===== config.mk =====
export PLATFORM = ihp-sg13g2
export DESIGN_NAME = ama_riscv_icache
export DESIGN_NICKNAME = d
export VERILOG_FILES = /design/src/rtl/ama_riscv_icache.sv
export SDC_FILE = /design/constraint.sdc
export NUM_CORES = 1
export LEC_CHECK = 0
export ABC_AREA = 1
export BUFFER_PORTS_ARGS = -buffer_cell sg13g2_buf_1
export CAP_MARGIN = 20
export CORE_MARGIN = 20
export CORE_UTILIZATION = 45
export CTS_CLUSTER_DIAMETER = 50
export DETAILED_ROUTE_END_ITERATION = 12
export SYNTH_ARGS = -nofsm -noshare
export SYNTH_HDL_FRONTEND = slang
export SYNTH_SLANG_ARGS = --single-unit

===== constraint.sdc =====
create_clock -name clk -period 2.2 [get_ports clk]
set_input_delay 0.33 -clock clk [delete_from_list [all_inputs] [get_ports clk]]
set_output_delay 0.33 -clock clk [all_outputs]
set_load 0.02 [all_outputs]

===== src/rtl/ama_riscv_icache.sv =====
// Direct-mapped, read-only instruction cache between core fetch and the imem line port.
// Hits answer the next cycle; misses fetch one whole line, fill it, then answer from the fill data.
module ama_riscv_icache #(
  parameter int unsigned SETS       = 8,
  parameter int unsigned LINE_W     = 128,
  parameter int unsigned MEM_ADDR_W = 14
) (
  input  logic                  clk,
  input  logic                  rst,
  input  logic                  req_core_valid,
  output logic                  req_core_ready,
  input  logic [31:0]           req_core_addr,
  output logic                  rsp_core_valid,
  output logic [31:0]           rsp_core_data,
  input  logic                  flush,
  output logic                  req_mem_valid,
  input  logic                  req_mem_ready,
  output logic [MEM_ADDR_W-1:0] req_mem_addr,
  input  logic                  rsp_mem_valid,
  input  logic [LINE_W-1:0]     rsp_mem_data
);

  localparam int unsigned IDX_W = $clog2(SETS);
  localparam int unsigned TAG_W = 32 - IDX_W - 4;

  typedef enum logic [1:0] {
    IDLE,
    MISS_REQ,
    MISS_WAIT,
    FILL_RSP
  } state_t;

  state_t state, state_nxt;

  logic [LINE_W-1:0] data_q [SETS];
  logic [TAG_W-1:0]  tag_q  [SETS];
  logic [SETS-1:0]   valid_q;
  logic              flush_pend;
  logic [31:2]       addr_q;
  logic              rsp_valid_q;
  logic [31:0]       rsp_data_q;

  logic              accept;
  logic              hit;
  logic              flush_all;
  logic              fill;

  logic [IDX_W-1:0]  req_idx;
  logic [TAG_W-1:0]  req_tag;
  logic [1:0]        req_word;
  logic [IDX_W-1:0]  miss_idx;
  logic [TAG_W-1:0]  miss_tag;
  logic [1:0]        miss_word;
  logic [LINE_W-1:0] hit_line;
  logic [31:0]       hit_word;
  logic [31:0]       fill_word;
  logic              unused_addr_bits;

  assign req_idx   = req_core_addr[IDX_W+3:4];
  assign req_tag   = req_core_addr[31:IDX_W+4];
  assign req_word  = req_core_addr[3:2];
  assign miss_idx  = addr_q[IDX_W+3:4];
  assign miss_tag  = addr_q[31:IDX_W+4];
  assign miss_word = addr_q[3:2];

  assign hit_line  = data_q[req_idx];
  assign hit_word  = hit_line[{req_word, 5'd0} +: 32];
  assign fill_word = rsp_mem_data[{miss_word, 5'd0} +: 32];

  assign unused_addr_bits = ^req_core_addr[1:0];

  assign req_mem_addr   = addr_q[MEM_ADDR_W+3:4];
  assign rsp_core_valid = rsp_valid_q;
  assign rsp_core_data  = rsp_data_q;
  assign fill           = (state == MISS_WAIT) && rsp_mem_valid;

  always_ff @(posedge clk) begin
    if (rst) state <= IDLE;
    else     state <= state_nxt;
  end

  // FILL_RSP accepts like IDLE; a pending flush masks the just-filled line as a miss
  always_comb begin
    state_nxt      = state;
    req_core_ready = 1'b0;
    req_mem_valid  = 1'b0;
    accept         = 1'b0;
    hit            = 1'b0;
    flush_all      = 1'b0;
    case (state)
      IDLE, FILL_RSP: begin
        req_core_ready = 1'b1;
        accept         = req_core_valid;
        flush_all      = flush | flush_pend;
        hit            = accept && valid_q[req_idx] && (tag_q[req_idx] == req_tag)
                         && !flush && !flush_pend;
        if (accept && !hit) state_nxt = MISS_REQ;
        else                state_nxt = IDLE;
      end
      MISS_REQ: begin
        req_mem_valid = 1'b1;
        if (req_mem_ready) state_nxt = MISS_WAIT;
      end
      MISS_WAIT: begin
        if (rsp_mem_valid) state_nxt = FILL_RSP;
      end
      default: state_nxt = IDLE;
    endcase
  end

  always_ff @(posedge clk) begin
    if (rst) begin
      valid_q     <= '0;
      flush_pend  <= 1'b0;
      rsp_valid_q <= 1'b0;
    end else begin
      rsp_valid_q <= (accept && hit) || fill;
      if (flush_all)
        valid_q <= '0;
      else if (fill)
        valid_q[miss_idx] <= 1'b1;
      if ((state == MISS_REQ || state == MISS_WAIT) && flush)
        flush_pend <= 1'b1;
      else if (state == FILL_RSP)
        flush_pend <= 1'b0;
    end
  end

  always_ff @(posedge clk) begin
    if (accept)
      addr_q <= req_core_addr[31:2];
    if (accept && hit)
      rsp_data_q <= hit_word;
    if (fill) begin
      data_q[miss_idx] <= rsp_mem_data;
      tag_q[miss_idx]  <= miss_tag;
      rsp_data_q       <= fill_word;
    end
  end

endmodule

===== ihp-sg13g2_excerpts/config.mk =====
# Excerpt of ihp-sg13g2/config.mk
# A value set with ?= is a default, which the design's own settings replace.
export DONT_USE_CELLS += \
sg13g2_lgcp_1 \
sg13g2_sighold \
sg13g2_slgcp_1 \
sg13g2_dfrbp_2
export MIN_ROUTING_LAYER    ?= Metal2
export MAX_ROUTING_LAYER    ?= Metal5

===== ihp-sg13g2_excerpts/tech.lef =====
# Excerpt of ihp-sg13g2/lef/sg13g2_tech.lef
LAYER Metal1
  TYPE ROUTING ;
  DIRECTION HORIZONTAL ;
  PITCH 0.42 ;
  WIDTH 0.16 ;
END Metal1
LAYER Metal2
  TYPE ROUTING ;
  DIRECTION VERTICAL ;
  PITCH 0.48 ;
  WIDTH 0.20 ;
END Metal2
LAYER Metal3
  TYPE ROUTING ;
  DIRECTION HORIZONTAL ;
  PITCH 0.42 ;
  WIDTH 0.20 ;
END Metal3
LAYER Metal4
  TYPE ROUTING ;
  DIRECTION VERTICAL ;
  PITCH 0.48 ;
  WIDTH 0.20 ;
END Metal4
LAYER Metal5
  TYPE ROUTING ;
  DIRECTION HORIZONTAL ;
  PITCH 0.42 ;
  WIDTH 0.20 ;
END Metal5
# Excerpt of ihp-sg13g2/lef/sg13g2_stdcell.lef
SITE CoreSite
  CLASS CORE ;
  SIZE 0.48 BY 3.78 ;
END CoreSite

===== ihp-sg13g2_excerpts/setRC.tcl =====
# Excerpt of ihp-sg13g2/setRC.tcl
# kohm/um and pF/um, for estimates until the routed wires are extracted.
set_layer_rc -layer Metal2 -resistance 2.53519E-03 -capacitance 1.69121E-04
set_layer_rc -layer Metal3 -resistance 1.54329E-03 -capacitance 1.82832E-04
set_layer_rc -layer Metal4 -resistance 6.31424E-04 -capacitance 1.66454E-04
set_layer_rc -layer Metal5 -resistance 6.84051E-04 -capacitance 8.57431E-05
set_wire_rc -signal -resistance 2.07259E-03 -capacitance 1.73072E-04
set_wire_rc -clock -resistance 2.48603E-03 -capacitance 1.44812E-04

===== ihp-sg13g2_excerpts/cells.lib =====
/* An excerpt, not the whole library; the values are those that the flow read. It holds, for a
   selection of cell families, the type with the most total area after synthesis of run 1. Some
   cells of the worst setup path after layout of run 1 are included. Some of that path's arcs have
   their delay table, with only the index points near the path's slews and loads. Other cells,
   attributes and tables are omitted. */
/* ihp-sg13g2/lib/sg13g2_stdcell_typ_1p20V_25C.lib */
library (sg13g2_stdcell_typ_1p20V_25C) {
  delay_model : table_lookup;
  capacitive_load_unit (1,pf);
  leakage_power_unit : "1pW";
  time_unit : "1ns";
  voltage_unit : "1V";
  nom_temperature : 25;
  nom_voltage : 1.2;
  operating_conditions (sg13g2_stdcell_typ_1p20V_25C) {
    process : 1;
    temperature : 25;
    voltage : 1.2;
  }
  lu_table_template (TIMING_DELAY_7x7ds1) {
    variable_1 : input_net_transition;
    variable_2 : total_output_net_capacitance;
  }
  cell (sg13g2_a21oi_2) {
    area : 14.5152;
    pin (Y) {
      direction : "output";
      function : "!((A1*A2)+B1)";
      max_capacitance : 0.6;
      timing () {
        related_pin : "A1";
        timing_sense : negative_unate;
        timing_type : combinational;
        cell_rise (TIMING_DELAY_7x7ds1) {
          index_1 ("0.0186, 0.0966, 0.174");
          index_2 ("0.001, 0.0468");
          values ( \
            "0.0426892, 0.17852", \
            "0.0672979, 0.210893", \
            "0.0802396, 0.238021" \
          );
        }
      }
    }
    pin (A1) {
      direction : "input";
      capacitance : 0.00581304;
    }
    pin (A2) {
      direction : "input";
      capacitance : 0.00608028;
    }
    pin (B1) {
      direction : "input";
      capacitance : 0.00564011;
    }
  }
  cell (sg13g2_buf_4) {
    area : 14.5152;
    pin (X) {
      direction : "output";
      function : "A";
      max_capacitance : 1.2;
      timing () {
        related_pin : "A";
        timing_sense : positive_unate;
        timing_type : combinational;
        cell_fall (TIMING_DELAY_7x7ds1) {
          index_1 ("0.0186, 0.0966");
          index_2 ("0.001, 0.0936, 0.156");
          values ( \
            "0.0624446, 0.126646, 0.162059", \
            "0.0998451, 0.165055, 0.200625" \
          );
        }
      }
    }
    pin (A) {
      direction : "input";
      capacitance : 0.00370215;
    }
  }
  cell (sg13g2_dfrbpq_1) {
    area : 48.9888;
    cell_leakage_power : 510.516;
    pin (Q) {
      direction : "output";
      function : "IQ";
      max_capacitance : 0.3;
    }
    pin (CLK) {
      direction : "input";
      capacitance : 0.00276968;
    }
    pin (D) {
      direction : "input";
      capacitance : 0.00141962;
    }
    pin (RESET_B) {
      direction : "input";
      capacitance : 0.00508666;
    }
    ff (IQ,IQN) {
      clear : "RESET_B'";
      clocked_on : "CLK";
      next_state : "D";
    }
  }
  cell (sg13g2_inv_2) {
    area : 7.2576;
    pin (Y) {
      direction : "output";
      function : "!(A)";
      max_capacitance : 0.6;
      timing () {
        related_pin : "A";
        timing_sense : negative_unate;
        timing_type : combinational;
        cell_rise (TIMING_DELAY_7x7ds1) {
          index_1 ("0.0186, 0.0966");
          index_2 ("0.078, 0.1296");
          values ( \
            "0.127549, 0.198992", \
            "0.171697, 0.243441" \
          );
        }
      }
    }
    pin (A) {
      direction : "input";
      capacitance : 0.00567488;
    }
  }
  cell (sg13g2_nand2_1) {
    area : 7.2576;
    cell_leakage_power : 81.2456;
    pin (Y) {
      direction : "output";
      function : "!(A*B)";
      max_capacitance : 0.3;
    }
    pin (A) {
      direction : "input";
      capacitance : 0.00288593;
    }
    pin (B) {
      direction : "input";
      capacitance : 0.00297812;
    }
  }
  cell (sg13g2_nand3_1) {
    area : 9.072;
    pin (Y) {
      direction : "output";
      function : "!(A*B*C)";
      max_capacitance : 0.3;
      timing () {
        related_pin : "C";
        timing_sense : negative_unate;
        timing_type : combinational;
        cell_fall (TIMING_DELAY_7x7ds1) {
          index_1 ("0.0966, 0.174");
          index_2 ("0.001, 0.0234");
          values ( \
            "0.0828929, 0.223763", \
            "0.099889, 0.250183" \
          );
        }
      }
    }
    pin (A) {
      direction : "input";
      capacitance : 0.00287977;
    }
    pin (B) {
      direction : "input";
      capacitance : 0.00300949;
    }
    pin (C) {
      direction : "input";
      capacitance : 0.00297917;
    }
  }
  cell (sg13g2_nor2_1) {
    area : 7.2576;
    pin (Y) {
      direction : "output";
      function : "!(A+B)";
      max_capacitance : 0.3;
      timing () {
        related_pin : "A";
        timing_sense : negative_unate;
        timing_type : combinational;
        cell_rise (TIMING_DELAY_7x7ds1) {
          index_1 ("0.0186, 0.0966");
          index_2 ("0.001, 0.0234");
          values ( \
            "0.0419479, 0.172917", \
            "0.0656106, 0.20404" \
          );
        }
      }
    }
    pin (A) {
      direction : "input";
      capacitance : 0.00304068;
    }
    pin (B) {
      direction : "input";
      capacitance : 0.00291906;
    }
  }
  cell (sg13g2_o21ai_1) {
    area : 9.072;
    cell_leakage_power : 126.64;
    pin (Y) {
      direction : "output";
      function : "!((A1+A2)*B1)";
      max_capacitance : 0.3;
    }
    pin (A1) {
      direction : "input";
      capacitance : 0.00337155;
    }
    pin (A2) {
      direction : "input";
      capacitance : 0.0033406;
    }
    pin (B1) {
      direction : "input";
      capacitance : 0.00320963;
    }
  }
}

# == Yosys cells after proc, flatten, opt, wreduce, memory -nomap -nowiden ==
# Memories as Yosys holds them, arrays and structs flattened.
# Cells that the tools add are included.
# op_classes
bitwise,2
eq_ne,6
multipliers,0
shift,2
muxes,19
div_mod_pow,0
add_sub_neg,0
magnitude_cmp,3
n_reduce_logical,20
# ops
operator,n
indexed part select 128 x 8 -> 32 bit,2
two-way mux 32 bit,2
equality test 25 bit,1
two-way mux 1 bit,12
logical AND 1 bit,9
"< comparator 3 x 4 -> 1 bit, second input constant",2
OR 8 bit,1
one-hot mux 2 bit (3 select lines),1
"equality test 2 bit, second input constant",2
two-way mux 2 bit,2
"!= test 2 bit, second input constant",2
nonzero test 2 bit,2
OR reduction 2 bit,2
binary-select mux 1 bit (select 3 bit),1
demux 1 bit (select 3 bit),1
"greater-or-equal comparator 3 x 1 -> 1 bit, second input constant",1
zero test 1 bit,3
"equality test 2 x 1 -> 1 bit, second input constant",1
zero test 2 bit,1
logical OR 1 bit,2
AND reduction 2 bit,1
OR 1 bit,1
# word_totals
in_bits,166
ram_bits,1224
regBits,74
out_inout_bits,49
latchBits,0
romBits,0
wordCells,60
mem_count,2
# memory_table
memory,words,word_bits,rd,rd_ports_with_merged_regs,wr,line,rtl
data_q,8,128,1,0,1,35,logic [LINE_W-1:0] data_q [SETS];
tag_q,8,25,1,0,1,36,logic [TAG_W-1:0] tag_q [SETS];

# == Logic depth before layout (Yosys ltp) ==
# Gate-level depths: netlist of run 1.
# logic_depth
ltp_word,10
depth_mapped,22
mapped_depth_nobuf,16

# == Worst setup path after synthesis of run 1 ==
# OpenSTA, ideal clock, no wires.
# synth_path
path_kind,input-to-reg
start,in req_core_addr[6]
end,reg rsp_data_q[12] (netlist: rsp_core_data[12])
stages,20
arrival_time_ns,1.599
n_path_buf,7
setup_time_ns,0.118
slack_ns,0.483
t_required_ns,2.082
path_cell_list,buf_16 -> inv_8 -> buf_16 -> buf_16 -> buf_16 -> nand2_2 -> nand3_1 -> nand3_1 -> nand2_1 -> xnor2_1 -> nand2_1 -> nor2_1 -> nor2b_2 -> nand3_1 -> buf_4 -> nand2_2 -> buf_8 -> buf_16 -> nand2_2 -> nand2_1
# synth_between
elab_chain_cells,9
word_cells_on_any_way,15
classes_between,eq/ne: 1; shift: 1; mux: 5; reduce/logical: 6; memory: 2
# synth_rtl
item,line,rtl
from (decl),12,"input logic [31:0] req_core_addr,"
"parallel branches: the longest is 9 deep, another holds memory (8 x 128 bit)",--,
to (signal assigned),133,rsp_data_q <= hit_word;
to (signal assigned),137,rsp_data_q <= fill_word;
to (decl),41,logic [31:0] rsp_data_q;
# Several ways; the timed one is not identified. The select of a mux whose other input is x is not followed.
# A chain may end at the register's enable or synchronous reset.

# == Worst setup path after layout of run 1 ==
# layout_path
start,in req_core_addr[5]
end,reg rsp_valid_q (netlist: rsp_core_valid)
# layout_between
elab_chain_cells,9
word_cells_on_any_way,11
classes_between,eq/ne: 1; mux: 3; reduce/logical: 6; memory: 1
# layout_rtl
item,line,rtl
"parallel branches: the longest is 3 deep, another holds memory (8 x 25 bit)",--,
logical AND 1 bit *,95,hit = accept && valid_q[req_idx] && (tag_q[req_idx] == req_tag)
logical AND 1 bit * (2 in a row),96,&& !flush && !flush_pend;
two-way mux 1 bit *,90,case (state)
logical AND 1 bit *,117,rsp_valid_q <= (accept && hit) || fill;
logical OR 1 bit *,117,
to (signal assigned),117,
to (decl),40,logic rsp_valid_q;
# Every way passes the cells marked *. The select of a mux whose other input is x is not followed.

# == The excerpt's cells in the synthesized netlist of run 1 ==
# synth_cell_usage
cell,n,total_area_um2
dfrbpq_1,1298,63587.5
o21ai_1,1652,14986.9
nand2_1,1442,10465.5
nand3_1,514,4663.0
nor2_1,186,1349.9
buf_4,43,624.2
inv_2,1,7.3
other types (23),2385,19810.2
total,7521,115494.4

# == Slew, load and delay along the final worst setup path of run 1 ==
# Extracted parasitics: loads include the wires, and delays are computed at the effective capacitance, not at the whole load.
# layout_path_start
path_kind,input-to-reg
input_arrival_ns,0.3300
# layout_path_arcs
cell,pins,edges,input_wire_delay_ns,input_transition_ns,output_load_pF,arc_delay_ns,t_out_ns
buf_1,A to X,fall to fall,0.0000,0.0001,0.0211,0.0937,0.4238
inv_2,A to Y,fall to rise,0.0006,0.0731,0.0814,0.1608,0.5852
buf_8,A to X,rise to rise,0.0016,0.1697,0.0196,0.1244,0.7112
buf_1,A to X,rise to rise,0.0004,0.0302,0.0603,0.2225,0.9340
buf_1,A to X,rise to rise,0.0019,0.2498,0.0220,0.1820,1.1179
nand3_1,C to Y,rise to fall,0.0001,0.0993,0.0074,0.1238,1.2418
nand2_1,B to Y,fall to rise,0.0000,0.0858,0.0056,0.0648,1.3066
nand2_1,A to Y,rise to fall,0.0000,0.0476,0.0036,0.0503,1.3570
nand2_1,A to Y,fall to rise,0.0000,0.0372,0.0199,0.0860,1.4430
nand2_1,A to Y,rise to fall,0.0006,0.0987,0.0039,0.0681,1.5117
nor2_1,A to Y,fall to rise,0.0000,0.0480,0.0046,0.0725,1.5843
nand2_1,B to Y,rise to fall,0.0000,0.0597,0.0068,0.0739,1.6582
nor2_2,A to Y,fall to rise,0.0001,0.0524,0.0162,0.0968,1.7550
nand3_1,A to Y,rise to fall,0.0005,0.0840,0.0050,0.0914,1.8469
buf_4,A to X,fall to fall,0.0000,0.0826,0.0371,0.1174,1.9644
buf_4,A to X,fall to fall,0.0024,0.0437,0.0451,0.1047,2.0715
a21oi_2,A1 to Y,fall to rise,0.0003,0.0484,0.0296,0.1379,2.2096
buf_8,A to X,rise to rise,0.0016,0.1585,0.0121,0.1178,2.3291
# layout_capture
arrival_time_ns,2.3293
t_required_ns,2.5280
slack_ns,0.1987

==> out/qor.yml, run 1 <==
clock_network:
  root_buffer: "buf_16"
  h-tree-depth: 5
  clock_latency_ns: 0.46
  clkSinkCount: 1298
  clockBufferDepth: 4
  clk_transition_reported_paths_ns: 0.02
  numCtsBuffers: 260
  cts_tree: "built"
critical_path:
  r2r-start: "state[1]"
  criticalPathCategory: "in -> reg"
  r2r_slack_ns: 0.39
  arrival_ns: 2.33
  endpoint_kind: "register"
  reg2regPathDepth: 11
  required_ns: 2.53
  cp_max_fo: 8
  cp-start-kind: "primary input"
  setup.worst_path.start: "req_core_addr[5]"
  r2r-end: "rsp_core_data[5]"
run:
  maxCapViolations: 0
routing:
  ant_nets: 0
  drc_errors: 0
  metal4WireLength_mm: 16.4
  wl_metal3_mm: 133
  routed.top_layer: "Metal5"
  wirelength_mm: 297
  drt-wirelength-per-cell_um: 29.5
  dr.pass1.iters: 5
  wl_metal2_mm: 147
  drt-vias-per-instance: 5.85
  vias: 58900
  drt_iter0_drc: 3770
layout:
  area_delta_synth_final_pct: 27.8
  final_core_util_pct: 58.0
  drive_gt1_share_pct: 8.76
  fin_nets: 10100
  n_antenna_cell: 0
  multi_input_area_sq_um: 42000
  fillers: 13700
  seqCellArea_sq_um: 63600
floorplanning:
  die_h_um: 547
  dieArea_sq_um: 299000
  start_util_pct: 45.4
  nWellTaps: 0
  ioPinCount: 215
  std_cell_rows: 133
  core-area_sq_um: 255000
  die_x_um: 547
synth:
  synth_compound_gate_area_share_pct: 19.5
  synth.distinct_cells: 30
  avgSynthCellArea_sq_um: 15.4
  synth_comb_area_leader: "compound AO/OA/AOI/OAI gates"
  synth-simple-area-share_pct: 16.7
  synth_area_leaders: "dfrbpq_1 55%, o21ai_1 13%, nand2_1 9.1%"
  syn_inst: 7521
  synth_flop_cell: "dfrbpq_1"
  yosys_warnings: 1
  ys_ff_latch: 1298
  ys_seq_area_share_pct: 55.1
  muxShareOfSynthArea_pct: 0
  synth_xor_area_share_pct: 0.0754
  synth_top_area_share_pct: 55.1
  synth_area_leader_cell: "dfrbpq_1"
  syn_area_sq_um: 115000
hold_path:
  hold_depth: 3
  hold_path_class: "in -> reg"
  min_to: "addr_q[31]"
  worstHoldStart: "req_core_addr[31]"
sta:
  post-route-period-util_pct: 91.0
  clock_skew_ns: 0.0205
  rsz0062_at_grt: "no"
  worstMarginPinSlew_ns: 0.615
  final_max_slew_viol_count: 0
  setup_ws_ns: 0.199
  drv_fanout: 1
  fmax_mhz: 500
  setup_violations: 0
  hold_viol: 0
  maxSlewHeadroom_pct: 75.5
  fin_crit_ns: 2.00
global_route:
  grt_use_total_pct: 12.5
  grt_max_degree: 17
  grt_pass1_vias: 57200
  antenna_found_initial: 6
  grt_pass1_wl_mm: 432
  overflow: 0
power:
  power.density_nw_per_um2: 577
  p_leak_uw: 7.63
  ir_drop_mv: 33.3
status:
  status: "finished with violations"
  violations: "max-fanout violations"
placement:
  globalplace.congestion: 0.506
  pre_cts_slack_ns: -0.427
  io_buffer_count: 212
  detailed_place_hpwl_mm: 231
[power by group]
| group | switching (uW) | internal, uW | total, uW |
|---|---|---|---|
| logic | 6460 | 4320 | 10800 |
| registers | 2690 | 42900 | 45600 |
| clock network | 8890 | 20000 | 28900 |
| total | 18000 | 67200 | 85200 |
[area by class of cell]
| class | instances | share of cell area [%] |
|---|---|---|
| sequential | 1298 | 43.1 |
| multi-input combinational | 4903 | 28.4 |
| timing repair buffer | 1451 | 9.79 |
| clock buffer | 314 | 9.21 |
| tie | 1298 | 6.38 |
| inverter | 696 | 2.58 |
| clock inverter | 101 | 0.530 |
[registers in the layout, indices dropped and copies added (netlist names)]
name and count:
data_q 1024, tag_q 200, rsp_core_data 32, addr_q 30, valid_q 8, state 2
flush_pend 1, rsp_core_valid 1
[synthesized netlist by cell type, types with 2 or more instances]
cell type / n
nand3_1: 514
dfrbpq_1: 1298
buf_16: 15
nor4_1: 2
nor2_2: 7
inv_1: 693
nand2b_2: 20
nor2_1: 186
buf_2: 213
nor3_1: 29
buf_1: 332
buf_8: 20
a22oi_1: 33
o21ai_1: 1652
nand4_1: 6
nand2b_1: 153
a21o_1: 32
xnor2_1: 5
nand2_1: 1442
nand2_2: 47
nor2b_1: 17
nand3b_1: 4
buf_4: 43
a21oi_1: 752
[critical path: stages]
cell	delay, ns
buf_1	0.09
inv_2	0.16
buf_8	0.12
buf_1	0.22
buf_1	0.18
nand3_1	0.12
nand2_1	0.06
nand2_1	0.05
nand2_1	0.09
nand2_1	0.07
nor2_1	0.07
nand2_1	0.07
nor2_2	0.10
nand3_1	0.09
buf_4	0.12
buf_4	0.10
a21oi_2	0.14
buf_8	0.12
[worst max-delay path by stage]
stage                                   end  slack [ns]  cells past startpoint
after detailed placement     rsp_core_valid       -0.43                     18
final                        rsp_core_valid        0.20                     18
after floorplan           rsp_core_data[12]        0.48                     20
after global routing       rsp_core_data[2]        0.04                     19
after CTS                    rsp_core_valid        0.13                     18
after global placement       rsp_core_valid       -0.21                     20
[cell usage in the layout (no fill, tap or decap), types with 2 or more instances in the layout]
cell type | Yosys | routed
a21o_1 | 32 | 32
a21oi_1 | 752 | 751
a22oi_1 | 33 | 33
buf_1 | 332 | 956
buf_16 | 15 | 294
buf_2 | 213 | 204
buf_4 | 43 | 97
buf_8 | 20 | 139
dfrbpq_1 | 1298 | 1298
dlygate4sd3_1 | 0 | 75
inv_1 | 693 | 726
inv_2 | 1 | 39
inv_4 | 1 | 31
nand2_1 | 1442 | 1442
nand2_2 | 47 | 47
nand2b_1 | 153 | 153
nand2b_2 | 20 | 20
nand3_1 | 514 | 514
nand3b_1 | 4 | 4
nand4_1 | 6 | 6
nor2_1 | 186 | 186
nor2_2 | 7 | 7
nor2b_1 | 17 | 17
nor3_1 | 29 | 29
nor4_1 | 2 | 2
o21ai_1 | 1652 | 1652
tiehi | 1 | 1298
xnor2_1 | 5 | 5
[cell families after synthesis]
| family | count (synthesis) |
|---|---|
| other | 1 |
| AOI/OAI and AO/OA | 2469 |
| xor gates and xnor gates | 6 |
| buffers and inverters | 1319 |
| DFF | 1298 |
| and+or+nand+nor | 2428 |
[timing repair]
item | in CTS | in global routing
setup buffers | 0 | 0
endpoints found under the setup margin | 0 | 1
gates resized for setup | 0 | 1
hold buffers | 73 | 2
hold endpoints to repair | 95 | 2
[metal layers]
metal / global-route usage, % / up-vias
Metal1: - / 29500
Metal5: 0 / -
Metal4: 0.624 / 19
Metal3: 20.5 / 1795
Metal2: 29.7 / 27600
[metrics by stage]
stage,TNS (ns),cells,hold slack [ns],power (uW),cell area [sq um]
CTS,0,10100,0.00152,85100,148000
detailed placement,-9.27,9571,0.279,56200,132000
global placement,-2.04,9566,0.275,55700,132000
finish,0,10100,0.126,85200,148000
global route,0,10100,0.00928,88100,148000
floorplan,0,8818,0.266,52100,125000
No activity file was read; power rests on OpenSTA's default activity.
==> run 2: changes to the inputs <==
- CTS_CLUSTER_DIAMETER: 50 -> 100
- REMOVE_ABC_BUFFERS: not set -> 1
==> out/qor.yml, run 2 (synthesized netlist as in run 1, its figures left out) <==
clock_network:
  root_buffer: "buf_16"
  clk_transition_reported_paths_ns: 0.02
  clock_latency_ns: 0.44
  h-tree-depth: 5
  cts_tree: "built"
  numCtsBuffers: 212
  clockBufferDepth: 4
  clkSinkCount: 1298
placement:
  place_inst: 9492
  detailed_place_hpwl_mm: 203
  globalplace.congestion: 0.487
  dpl-instance-area_sq_um: 131000
  pre_cts_slack_ns: -0.486
  io_buffer_count: 212
power:
  ir_drop_mv: 27.5
  total_power_uw: 77300
  p_leak_uw: 7.86
  power.density_nw_per_um2: 546
sta:
  post-route-period-util_pct: 91.0
  worstMarginPinSlew_ns: 0.607
  final_max_slew_viol_count: 0
  setup_violations: 0
  fmax_mhz: 500
  rsz0062_at_grt: "no"
  hold_viol: 0
  maxSlewHeadroom_pct: 75.8
  drv_fanout: 1
  clock_skew_ns: 0.0149
  hold_ws_ns: 0.110
  setup_ws_ns: 0.198
  fin_crit_ns: 2.00
layout:
  regMostFlops: "data_q"
  largest_reg_flops: 1024
  area_delta_synth_final_pct: 22.7
  n_antenna_cell: 0
  layout_common_cells: "1652 x o21ai_1, 1442 x nand2_1, 1298 x dfrbpq_1, 1298 x tiehi, 1015 x buf_1"
  instances_no_fill: 9783
  layout_commonest_cell: "o21ai_1"
  drive_gt1_share_pct: 5.91
  fillers: 14000
  fin_area_sq_um: 142000
  fin_nets: 9946
hold_path:
  worstHoldStart: "req_core_addr[18]"
  min_to: "addr_q[18]"
  hold_path_class: "in -> reg"
  hold_depth: 3
routing:
  drc_errors: 0
  ant_nets: 0
  vias: 55800
  drt-vias-per-instance: 5.70
  wl_metal2_mm: 133
  drt_iter0_drc: 2957
  dr.pass1.iters: 5
  wirelength_mm: 266
  wl_metal3_mm: 124
  drt-wirelength-per-cell_um: 27.2
  metal4WireLength_mm: 8.71
global_route:
  antenna_found_initial: 6
  grt_pass1_wl_mm: 400
  grt_use_total_pct: 11.3
  grt_max_degree: 17
  grt_pass1_vias: 56000
  overflow: 0
floorplanning:
  dieArea_sq_um: 299000
  std_cell_rows: 133
  die_x_um: 547
  ioPinCount: 215
  start_util_pct: 45.4
  die_h_um: 547
  core-area_sq_um: 255000
  nWellTaps: 0
status:
  status: "finished with violations"
  violations: "max-fanout violations"
critical_path:
  criticalPathCategory: "in -> reg"
  cp_max_fo: 8
  endpoint_kind: "register"
  r2r-start: "state[1]"
  cp-start-kind: "primary input"
  reg2regPathDepth: 9
  setup.worst_path.start: "req_core_addr[6]"
  required_ns: 2.50
  arrival_ns: 2.30
  r2r-end: "data_q[4][29]"
  r2r_slack_ns: 0.22
run:
  maxCapViolations: 0
-- run 2: how the worst max path moves through the flow --
stage                              to  slack, ns  cells past startpoint
CTS                 rsp_core_data[29]       0.06                     20
floorplan              data_q[5][101]     -12.75                      3
detailed placement  rsp_core_data[31]      -0.49                     20
global route            data_q[6][41]       0.02                      9
finish              rsp_core_data[23]       0.20                     21
global placement    rsp_core_data[31]      -0.47                     22
-- run 2: layer usage --
metal	up-vias	GRT usage (%)	part of all wire, %
Metal1	29100	-	-
Metal2	25400	26.3	50
Metal3	1212	19.2	47
Metal4	14	0.130	3.3
Metal5	-	0	0.051
-- run 2: area by class of cell --
class                           count  area (sq um)  share of cell area, %
Sequential cell                  1298         63600                   44.9
Multi-Input combinational cell   4903         42000                   29.6
Timing Repair Buffer             1371         13100                   9.22
Clock buffer                      216          9800                   6.92
Tie cell                         1298          9420                   6.65
Inverter                          696          3810                   2.69
Clock inverter                      1          5.44                0.00384
-- run 2: worst max-delay path: stages --
cell and delay [ns]:
buf_1 0.06, buf_8 0.10, buf_8 0.10, buf_8 0.09
buf_16 0.08, o21ai_1 0.11, nand2_1 0.08, nand3_1 0.05
nand2_1 0.06, xnor2_1 0.08, nand2_1 0.09, nor2_2 0.13
buf_2 0.10, nor2b_2 0.13, nand3_1 0.14, buf_4 0.13
nand2_2 0.06, buf_8 0.12, buf_4 0.12, nand2_2 0.08
nand2_1 0.04
-- run 2: through the flow --
step	setup TNS, ns	utilization (%)
final	0	55.6
after global routing	0	55.6
after CTS	0	55.6
after detailed placement	-13.81	51.3
after global placement	-13.32	51.3
after floorplan	-	-
-- run 2: what timing repair did --
action	CTS	global route
hold buffers	71	3
setup buffers	0	0
endpoints found under the setup margin	0	8
endpoints found under the hold margin	95	3
resized for setup	0	2
-- run 2: power by group --
part	total (uW)	switching [uW]	internal, uW
registers	45400	2580	42900
clock network	21600	7360	14300
logic	10200	6010	4180
